**config.mk**
```make
export PLATFORM = asap7
export DESIGN_NAME = rv_exit_monitor
export DESIGN_NICKNAME = d
export VERILOG_FILES = /design/src/rtl/rv_exit_monitor.sv
export SDC_FILE = /design/constraint.sdc
export NUM_CORES = 1
export LEC_CHECK = 0
export BUFFER_PORTS_ARGS = -buffer_cell BUFx2_ASAP7_75t_R
export CAP_MARGIN = 15
export CORE_MARGIN = 1
export CORE_UTILIZATION = 47
export CORNER = TC
export DETAILED_ROUTE_END_ITERATION = 12
export GPL_TIMING_DRIVEN = 0
export PLACE_DENSITY_LB_ADDON = 0.1
export SLEW_MARGIN = 20
export SYNTH_ARGS = -nofsm -noshare
export SYNTH_HDL_FRONTEND = slang
export SYNTH_SLANG_ARGS = --single-unit
```
**constraint.sdc**
```tcl
# times in ps, capacitances in fF
create_clock -name cclk -period 450 [get_ports cclk]
set_clock_uncertainty 20 [all_clocks]
set_input_delay 112.5 -clock cclk [delete_from_list [all_inputs] [get_ports cclk]]
set_output_delay 112.5 -clock cclk [all_outputs]
set_load 1 [all_outputs]
```
**src/rtl/rv_exit_monitor.sv**
```systemverilog
// rtl/rv_exit_monitor.sv - multi-hart end-of-program monitor: exit capture, ecall counts, watchdog, drain/done
module rv_exit_monitor #(
    parameter int NHART     = 1,
    parameter int EXIT_CODE = 93,
    parameter int DRAIN_CYC = 5,
    parameter int CW        = 32,
    parameter int ECW       = 16
) (
    input  logic                  cclk,
    input  logic                  reset,
    input  logic [NHART-1:0]      ir_valid,
    input  logic [32*NHART-1:0]   ir,
    input  logic [32*NHART-1:0]   sysno,
    input  logic [32*NHART-1:0]   arg0,
    input  logic [CW-1:0]         timeout_lim,
    output logic [NHART-1:0]      exited,
    output logic [32*NHART-1:0]   exit_code,
    output logic [ECW*NHART-1:0]  ecall_cnt,
    output logic [CW-1:0]         cycles,
    output logic                  busy,
    output logic                  done,
    output logic                  timeout,
    output logic                  fail
);

    localparam logic [1:0] S_RUN   = 2'd0;
    localparam logic [1:0] S_DRAIN = 2'd1;
    localparam logic [1:0] S_DONE  = 2'd2;

    localparam int DW = (DRAIN_CYC < 1) ? 1 : $clog2(DRAIN_CYC + 1);
    localparam logic [DW-1:0] DRAIN_INIT = DW'(DRAIN_CYC);

    localparam logic [31:0] ECALL_WORD = 32'h0000_0073;
    localparam logic [31:0] EXIT_NUM   = 32'(EXIT_CODE);

    logic [1:0]    r_state;
    logic [DW-1:0] r_drain;
    logic [CW-1:0] r_cycles;
    logic          r_timeout;
    logic          w_in_run;
    logic          w_all_exited;
    logic          w_wdog_hit;

    assign w_in_run = (r_state == S_RUN);

    genvar g;
    generate
        for (g = 0; g < NHART; g++) begin : g_hart
            logic           r_ex;
            logic [31:0]    r_code;
            logic [ECW-1:0] r_cnt;
            logic           w_ecall;
            logic           w_is_exit;

            assign w_ecall   = ir_valid[g] && (ir[32*g +: 32] == ECALL_WORD);
            assign w_is_exit = (sysno[32*g +: 32] == EXIT_NUM);

            // Once a hart has exited, or the monitor has left RUN, its ecalls are ignored.
            always_ff @(posedge cclk or posedge reset) begin
                if (reset) begin
                    r_ex   <= 1'b0;
                    r_code <= 32'd0;
                    r_cnt  <= '0;
                end else if (w_in_run && !r_ex && w_ecall) begin
                    if (w_is_exit) begin
                        r_ex   <= 1'b1;
                        r_code <= arg0[32*g +: 32];
                    end else if (r_cnt != {ECW{1'b1}}) begin
                        r_cnt <= r_cnt + 1'b1;
                    end
                end
            end

            assign exited[g]              = r_ex;
            assign exit_code[32*g +: 32]  = r_code;
            assign ecall_cnt[ECW*g +: ECW] = r_cnt;
        end
    endgenerate

    assign w_all_exited = &exited;
    assign w_wdog_hit   = (timeout_lim != '0) && (r_cycles >= timeout_lim);

    // Exit has priority over the watchdog; cycles hold on the edge that leaves RUN.
    always_ff @(posedge cclk or posedge reset) begin
        if (reset) begin
            r_state   <= S_RUN;
            r_drain   <= '0;
            r_cycles  <= '0;
            r_timeout <= 1'b0;
        end else begin
            case (r_state)
                S_RUN: begin
                    if (w_all_exited) begin
                        r_state <= S_DRAIN;
                        r_drain <= DRAIN_INIT;
                    end else if (w_wdog_hit) begin
                        r_timeout <= 1'b1;
                        r_state   <= S_DRAIN;
                        r_drain   <= DRAIN_INIT;
                    end else if (r_cycles != {CW{1'b1}}) begin
                        r_cycles <= r_cycles + 1'b1;
                    end
                end
                S_DRAIN: begin
                    if (r_drain == '0) begin
                        r_state <= S_DONE;
                    end else begin
                        r_drain <= r_drain - 1'b1;
                    end
                end
                default: r_state <= S_DONE;
            endcase
        end
    end

    assign cycles  = r_cycles;
    assign busy    = w_in_run;
    assign done    = (r_state == S_DONE);
    assign timeout = r_timeout;
    assign fail    = done && (r_timeout || (|exit_code));

endmodule

```
==> impl_results.md, run 1 <==
- GRT overflow: 0
- Distinct cells, synth: 37
- Startpoint Class: flip-flop
- Worst hold-check path type: input pin to async pin
- Initial Utilization: 0.4813
- Failing checks: setup timing
- Worst setup EP type: primary output
- Outcome: complete, but fails checks
- Async SR Flop Fraction: 1.000
- First-pass GRT wire length: 3.085 mm
- VDD IR max: about 1300 uV
- Worst Path Max Fanout: 2
- Yosys top cell area share: 0.4184
- Worst Path Required: 318 ps
- Clk slew on worst S/H paths: 26 ps
- Antenna cells: 0
- Via/cell ratio: 6.555
- Fmax: just over 2 GHz
- Pre-antenna DRT Iters: 3
- H-tree level count: 3
- CTS tree: done
- Part of the cycle the worst path needs: 1.075
- Boundary pin count: 216
- Fin crit period: 483.9 ps
- Slowest cell on crit path: DFFASRHQNx1
- Clk root buf: BUFx4
- Max-cap violations: 0
- NumNets Final: 1,024
- Synthesized instance count: roughly 570
- Post-detail-place hpwl: 1.576 mm
- TNS Setup: -33.89 ps
- Die area: about 220 um^2
- Vias in the first global route: 6,300
- Synthesized flop and latch total: 87
- Seq/Total Area, Yosys: 0.4184
- Top cells by area, synth: DFFASRHQNx1 42%, INVx1 6.0%, XNOR2x2 5.7%
- CP arrival: 351 ps
- Site Rows: 47
- Synth-to-Final Area Change: 32.45%
- Worst path top cell family by delay: simple AND/OR/NAND/NOR gates
- Pleak: 93.74 nW
- CP dominant cell by count: AND4x1
- Clock latency on the worst-skew pair: between 60 and 70 ps
- Largest area contributor in the netlist: DFFASRHQNx1
- Iter 0 DRT Violations: 139
- Setup WS post-layout: -33.89 ps
- RSZ-0062 raised after global routing: yes
- DR WL/cell: 1.938 um
- Tot Pwr: between 0.0003 and 0.0004 W
- Yosys warning count: 1
- Routability congestion estimate from global placement: 0.5897
- Worst-path cell chain: AND4x1 > AND5x1 > AND4x1 > AND4x1 > AND4x1 > INVx1 > AND2x2 > BUFx3
- Slew margin rel.: 0.7624
- Worst path buffer plus inverter count: 2
- Remaining antenna violation count: 0
- Die Wd: about 15 um
- Fillers: 904
- GRT Overall Usage: 0.1054
- Synth Flop Type: DFFASRHQNx1
- Fraction of final layout cells sized beyond drive strength 1: 0.4209
- Cell Area, Synth: 78.82 um^2
- WS Path Type: flip-flop to primary output
- Slew Viols, Final: 0
- Synthesized area per cell: 0.1390 um^2
- Sink Count: 87
- Finished Core Util: 0.6374
- CP peak stage delay: 65 ps
- Final Hold Vio Count: 0
- Vias: 6,503
- Least-Margin Pin Slew: roughly 76 ps
- DRT Wirelength: 1.922 mm
- Total CTS buffers: 9
- Setup violations, final: 1
- Pwr/cell area: roughly 3500 nW/um^2
- Buffers added on ports: 215
- Largest net degree at the start of global routing: 35
- Area of the core: between 150 and 200 um^2
- Die span in y: 14.95 um
- Drt drc: 0
- CTS max path bufs: 2
-- sequential cells by signal, indices dropped and copies added (netlist names) --
name,flops
exited,1
r_drain,3
timeout,1
cycles,32
exit_code,32
r_state,2
ecall_cnt,16
-- synthesized netlist by cell type (3+ instances only) --
library cell and n:
OAI22x1 5, DFFASRHQNx1 87, BUFx3 5, OR3x1 20
AND2x2 15, XNOR2x1 19, NAND2x1 41, AND3x1 12
AND4x1 32, XOR2x2 6, OR5x1 15, OA21x2 36
OAI21x1 8, XNOR2x2 28, AOI21x1 5, BUFx2 16
OR2x2 9, INVx1 108, AO22x1 3, NOR2x1 28
OA22x2 6, OA222x2 3, NOR3x1 3, AO21x1 6
MAJx2 5, AND5x1 11, OR4x1 24
-- per-stage QoR --
step,cell area (um^2),instances,worst slack [ps],hold WS [ps]
after global routing,104.4,992,-43.88,34.74
after detailed placement,101.7,964,-44.76,43.52
after floorplan,82.58,653,-10.89,36.78
final,104.4,992,-33.89,37.96
after global placement,101.0,962,-43.69,42.20
after CTS,103.7,984,-34.39,36.76
-- placed cells by master, fill, tap and decap left out, types with 2 or more instances in the layout --
cell type / count
AOI21x1: 5
OAI22x1: 5
AO22x1: 3
OR5x1: 15
OR4x1: 24
INVx1: 107
AND2x2: 15
XNOR2x2: 28
AO32x1: 2
XNOR2x1: 19
BUFx2: 233
DFFASRHQNx1: 87
BUFx16f: 2
OR2x2: 9
NAND2x1: 41
BUFx8: 2
NOR2x1: 28
AND4x1: 32
XOR2x2: 6
MAJx2: 5
INVx4: 2
BUFx4: 9
OR3x1: 20
NOR3x1: 3
OAI21x1: 8
BUFx3: 18
OA21x2: 36
OA222x2: 3
AO21x1: 6
AND5x1: 11
AND3x1: 12
TIEHIx1: 87
OA22x2: 6
-- routing by layer --
metal	wire length (um)	GRT usage	vias up
M3	943	0.2121	463
M5	79	0.03451	0
M1	-	-	2461
M2	662	0.2174	3476
M7	0	0	-
M4	237	0.05318	103
M6	0	0	0
-- final timing paths --
check	start	end	slack (ps)	cells after the start
worst max-delay path	exit_code[26]$_DFFE_PP0P_	fail	-34	8
worst min-delay path	reset	cycles[22]$_DFFE_PP0P_	38	2
worst max register to register	cycles[15]$_DFFE_PP0P_	cycles[26]$_DFFE_PP0P_	8	10
worst min register to register	timeout$_DFFE_PP0P_	timeout$_DFFE_PP0P_	42	1
max in group asynchronous	reset	ecall_cnt[9]$_DFFE_PP0P_	267	4
min in group cclk	timeout$_DFFE_PP0P_	timeout$_DFFE_PP0P_	42	1
-- report_power, final --
part | internal [W] | switching [W]
Sequential | 0.000180 | 0.0000000000000160
Combinational | 0.0000253 | 0.0000262
Clock | 0.0000594 | 0.0000760
-- repair_timing --
action / 4_1_cts / 5_1_grt
gates resized for setup: 1 / 0
setup buffers: 4 / 8
pin swaps: 3 / 1
hold buffers: 0 / 0
setup endpoints to repair: 1 / 21
-- area by class of cell --
cell class | count | area, um^2 | area share
Buffer | 21 | 1.604 | 0.01536
Clock buffer | 14 | 1.487 | 0.01425
Clock inverter | 2 | 0.1750 | 0.001676
Inverter | 108 | 4.753 | 0.04553
Multi-Input combinational cell | 350 | 39.47 | 0.3781
Sequential cell | 87 | 32.98 | 0.3159
Tap cell | 94 | 2.741 | 0.02626
Tie cell | 87 | 3.805 | 0.03645
Timing Repair Buffer | 229 | 17.38 | 0.1665
-- kinds of logic after synthesis --
logic type / share of synthesized area
compound gates: 0.1191
fa+ha+maj: 0.008324
other cells: 0.0005549
buf+inv: 0.08028
flops: 0.4184
simple gates: 0.2597
xor+xnor: 0.1136
Note: power is estimated with default switching activity, not from simulation.
==> run 2: changes to the inputs <==
--- a/constraint.sdc
+++ b/constraint.sdc
@@ -5,2 +5,2 @@
 set_output_delay 112.5 -clock cclk [all_outputs]
-set_load 1 [all_outputs]
+set_load 2 [all_outputs]
==> run 2 against run 1 <==
Combinational power hardly changed. The flow still finishes with violations (setup timing). Clock-buffer cell count stayed put. Wire length stayed put. Global-route usage stayed put. Final area hardly changed. Sequential share of layout area hardly changed. Clock power hardly changed.
==> impl_results.md, run 2 (synthesized netlist as in run 1, its figures left out) <==
- Pleak: 93.95 nW (was 93.74 nW)
- DR WL/cell: 1.938 um (unchanged)
- Vias: 6,505 (was 6,503)
- Worst slack at placement: -44.76 ps (unchanged)
- Part of the cycle the worst path needs: 1.077 (was 1.075)
- Die Wd: 14.95 um (unchanged)
- Least-Margin Pin Slew: 76.04 ps (unchanged)
- Pre-antenna DRT Iters: 3 (unchanged)
- DRT Wirelength: 1.922 mm (unchanged)
- GRT Overall Usage: 0.1054 (unchanged)
- Slowest cell on crit path: DFFASRHQNx1 (unchanged)
- Worst path buffer plus inverter count: 2 (unchanged)
- Largest net degree at the start of global routing: 35 (unchanged)
- Final Hold Vio Count: 0 (unchanged)
- CP peak stage delay: 65 ps (about the same)
- Outcome: complete, but fails checks (unchanged)
- CP arrival: 352 ps (was 351 ps)
- Worst path top cell family by delay: simple AND/OR/NAND/NOR gates (unchanged)
- Initial Utilization: 0.4813 (unchanged)
- WS Path Type: flip-flop to primary output (unchanged)
- Commonest non-fill, non-tap cell in the layout: BUFx2 (unchanged)
- Vias in the first global route: 6,300 (unchanged)
- Worst Path Max Fanout: 2 (unchanged)
- Die span in y: 14.95 um (unchanged)
- Worst-path cell chain: AND4x1 > AND5x1 > AND4x1 > AND4x1 > AND4x1 > INVx1 > AND2x2 > BUFx6f (was AND4x1 > AND5x1 > AND4x1 > AND4x1 > AND4x1 > INVx1 > AND2x2 > BUFx3)
- Clk slew on worst S/H paths: 26 ps (about the same)
- CP dominant cell by count: AND4x1 (unchanged)
- Antenna cells: 0 (unchanged)
- CTS tree: done (unchanged)
- Slew Viols, Final: 0 (unchanged)
- Startpoint Class: flip-flop (unchanged)
- Post-detail-place hpwl: 1.576 mm (unchanged)
- Worst hold-check path type: input pin to async pin (unchanged)
- Remaining antenna violation count: 0 (unchanged)
- Synth-to-Final Area Change: 32.52% (was 32.45%)
- Setup violations, final: 1 (unchanged)
- Worst Path Required: 318 ps (about the same)
- Area of the core: 163.8 um^2 (unchanged)
- CTS max path bufs: 2 (unchanged)
- Most frequent cells in the layout: 233 x BUFx2, 107 x INVx1, 87 x DFFASRHQNx1, 87 x TIEHIx1, 41 x NAND2x1 (unchanged)
- Hold buffer count at CTS: 0 (unchanged)
- Fmax: 2.063 GHz (was 2.067 GHz)
- Buffers added on ports: 215 (unchanged)
- Via/cell ratio: 6.557 (was 6.555)
- Clk root buf: BUFx4 (unchanged)
- Iter 0 DRT Violations: 139 (unchanged)
- Fraction of final layout cells sized beyond drive strength 1: 0.4209 (unchanged)
- Hold slack final: 37.96 ps (unchanged)
- Drt drc: 0 (unchanged)
- Site Rows: 47 (unchanged)
- Routed wl M4: 237 um (unchanged)
- Inst Count DP: 964 (unchanged)
- Fin crit period: 484.8 ps (was 483.9 ps)
- Boundary pin count: 216 (unchanged)
- DR WL M3: 943 um (unchanged)
- Total CTS buffers: 9 (unchanged)
- Failing checks: setup timing (unchanged)
- M2 wire length: 662 um (unchanged)
- GRT overflow: 0 (unchanged)
- H-tree level count: 3 (unchanged)
- Pwr/cell area: 3513 nW/um^2 (was 3515 nW/um^2)
- Final cell count without fillers: 992 (unchanged)
- Routability congestion estimate from global placement: 0.5897 (unchanged)
- Setup WS post-layout: -34.75 ps (was -33.89 ps)
- First-pass GRT wire length: 3.085 mm (unchanged)
- NumNets Final: 1,024 (unchanged)
- Worst setup EP type: primary output (unchanged)
- Sink Count: 87 (unchanged)
- Clock latency on the worst-skew pair: 65 ps (about the same)
- Tot Pwr: 0.0003669 W (about the same)
- VDD IR max: 1317 uV (unchanged)
- Max-cap violations: 0 (unchanged)
- RSZ-0062 raised after global routing: yes (unchanged)
- Die area: 223.5 um^2 (unchanged)
- Slew margin rel.: 0.7624 (unchanged)
-- run 2: cell count changes in the layout (fill, tap and decap cells not counted) --
cell and delta:
BUFx3 -1, BUFx6f +1
-- run 2: where the power goes --
| group | leakage, nW | total [W] | internal [W] | switching (W) |
|---|---|---|---|---|
| logic | 75.1 | 0.0000516 | 0.0000253 | 0.0000262 |
| registers | 16.9 | 0.000180 | 0.000180 | 0.0000000000000160 |
| clock network | 1.96 | 0.000135 | 0.0000594 | 0.0000760 |
-- run 2: final cells by class --
class / count / area, um^2
tie: 87 / 3.805
sequential: 87 / 32.98
buffer: 21 / 1.604
clock buffer: 14 / 1.487
fill: 904 / 59.33
tap: 94 / 2.741
timing repair buffer: 229 / 17.44
clock inverter: 2 / 0.1750
inverter: 108 / 4.753
multi-input combinational: 350 / 39.47
-- run 2: what timing repair did --
item,CTS,global route
endpoints found under the setup margin,1,21
cloned,0,0
pin swaps,3,1
resized for setup,2,0
setup buffers,4,8
-- run 2: path summary, 6_finish.rpt --
check	startpoint	to	slack, ps	depth (start not counted)
min	reset	cycles[22]$_DFFE_PP0P_	38	2
max reg2reg	cycles[15]$_DFFE_PP0P_	cycles[26]$_DFFE_PP0P_	8	10
min in group cclk	timeout$_DFFE_PP0P_	timeout$_DFFE_PP0P_	42	1
max in group asynchronous	reset	ecall_cnt[9]$_DFFE_PP0P_	267	4
max	exit_code[26]$_DFFE_PP0P_	fail	-35	8
min reg2reg	timeout$_DFFE_PP0P_	timeout$_DFFE_PP0P_	42	1
-- run 2: per-layer routing --
metal / GRT usage / vias to the layer above / share of wire
M1: - / 2461 / -
M2: 0.2174 / 3476 / 0.34
M3: 0.2121 / 465 / 0.49
M4: 0.05318 / 103 / 0.12
M5: 0.03451 / 0 / 0.041
M6: 0 / 0 / 0
M7: 0 / - / 0
-- run 2: per-stage QoR --
stage,utilization,instance area [um^2],setup TNS [ps]
after floorplan,-,82.58,-15.54
after global placement,0.6167,101.0,-1186
after detailed placement,0.6208,101.7,-1338
after CTS,0.6335,103.8,-35.22
after global routing,0.6378,104.5,-44.52
final,0.6378,104.5,-34.75
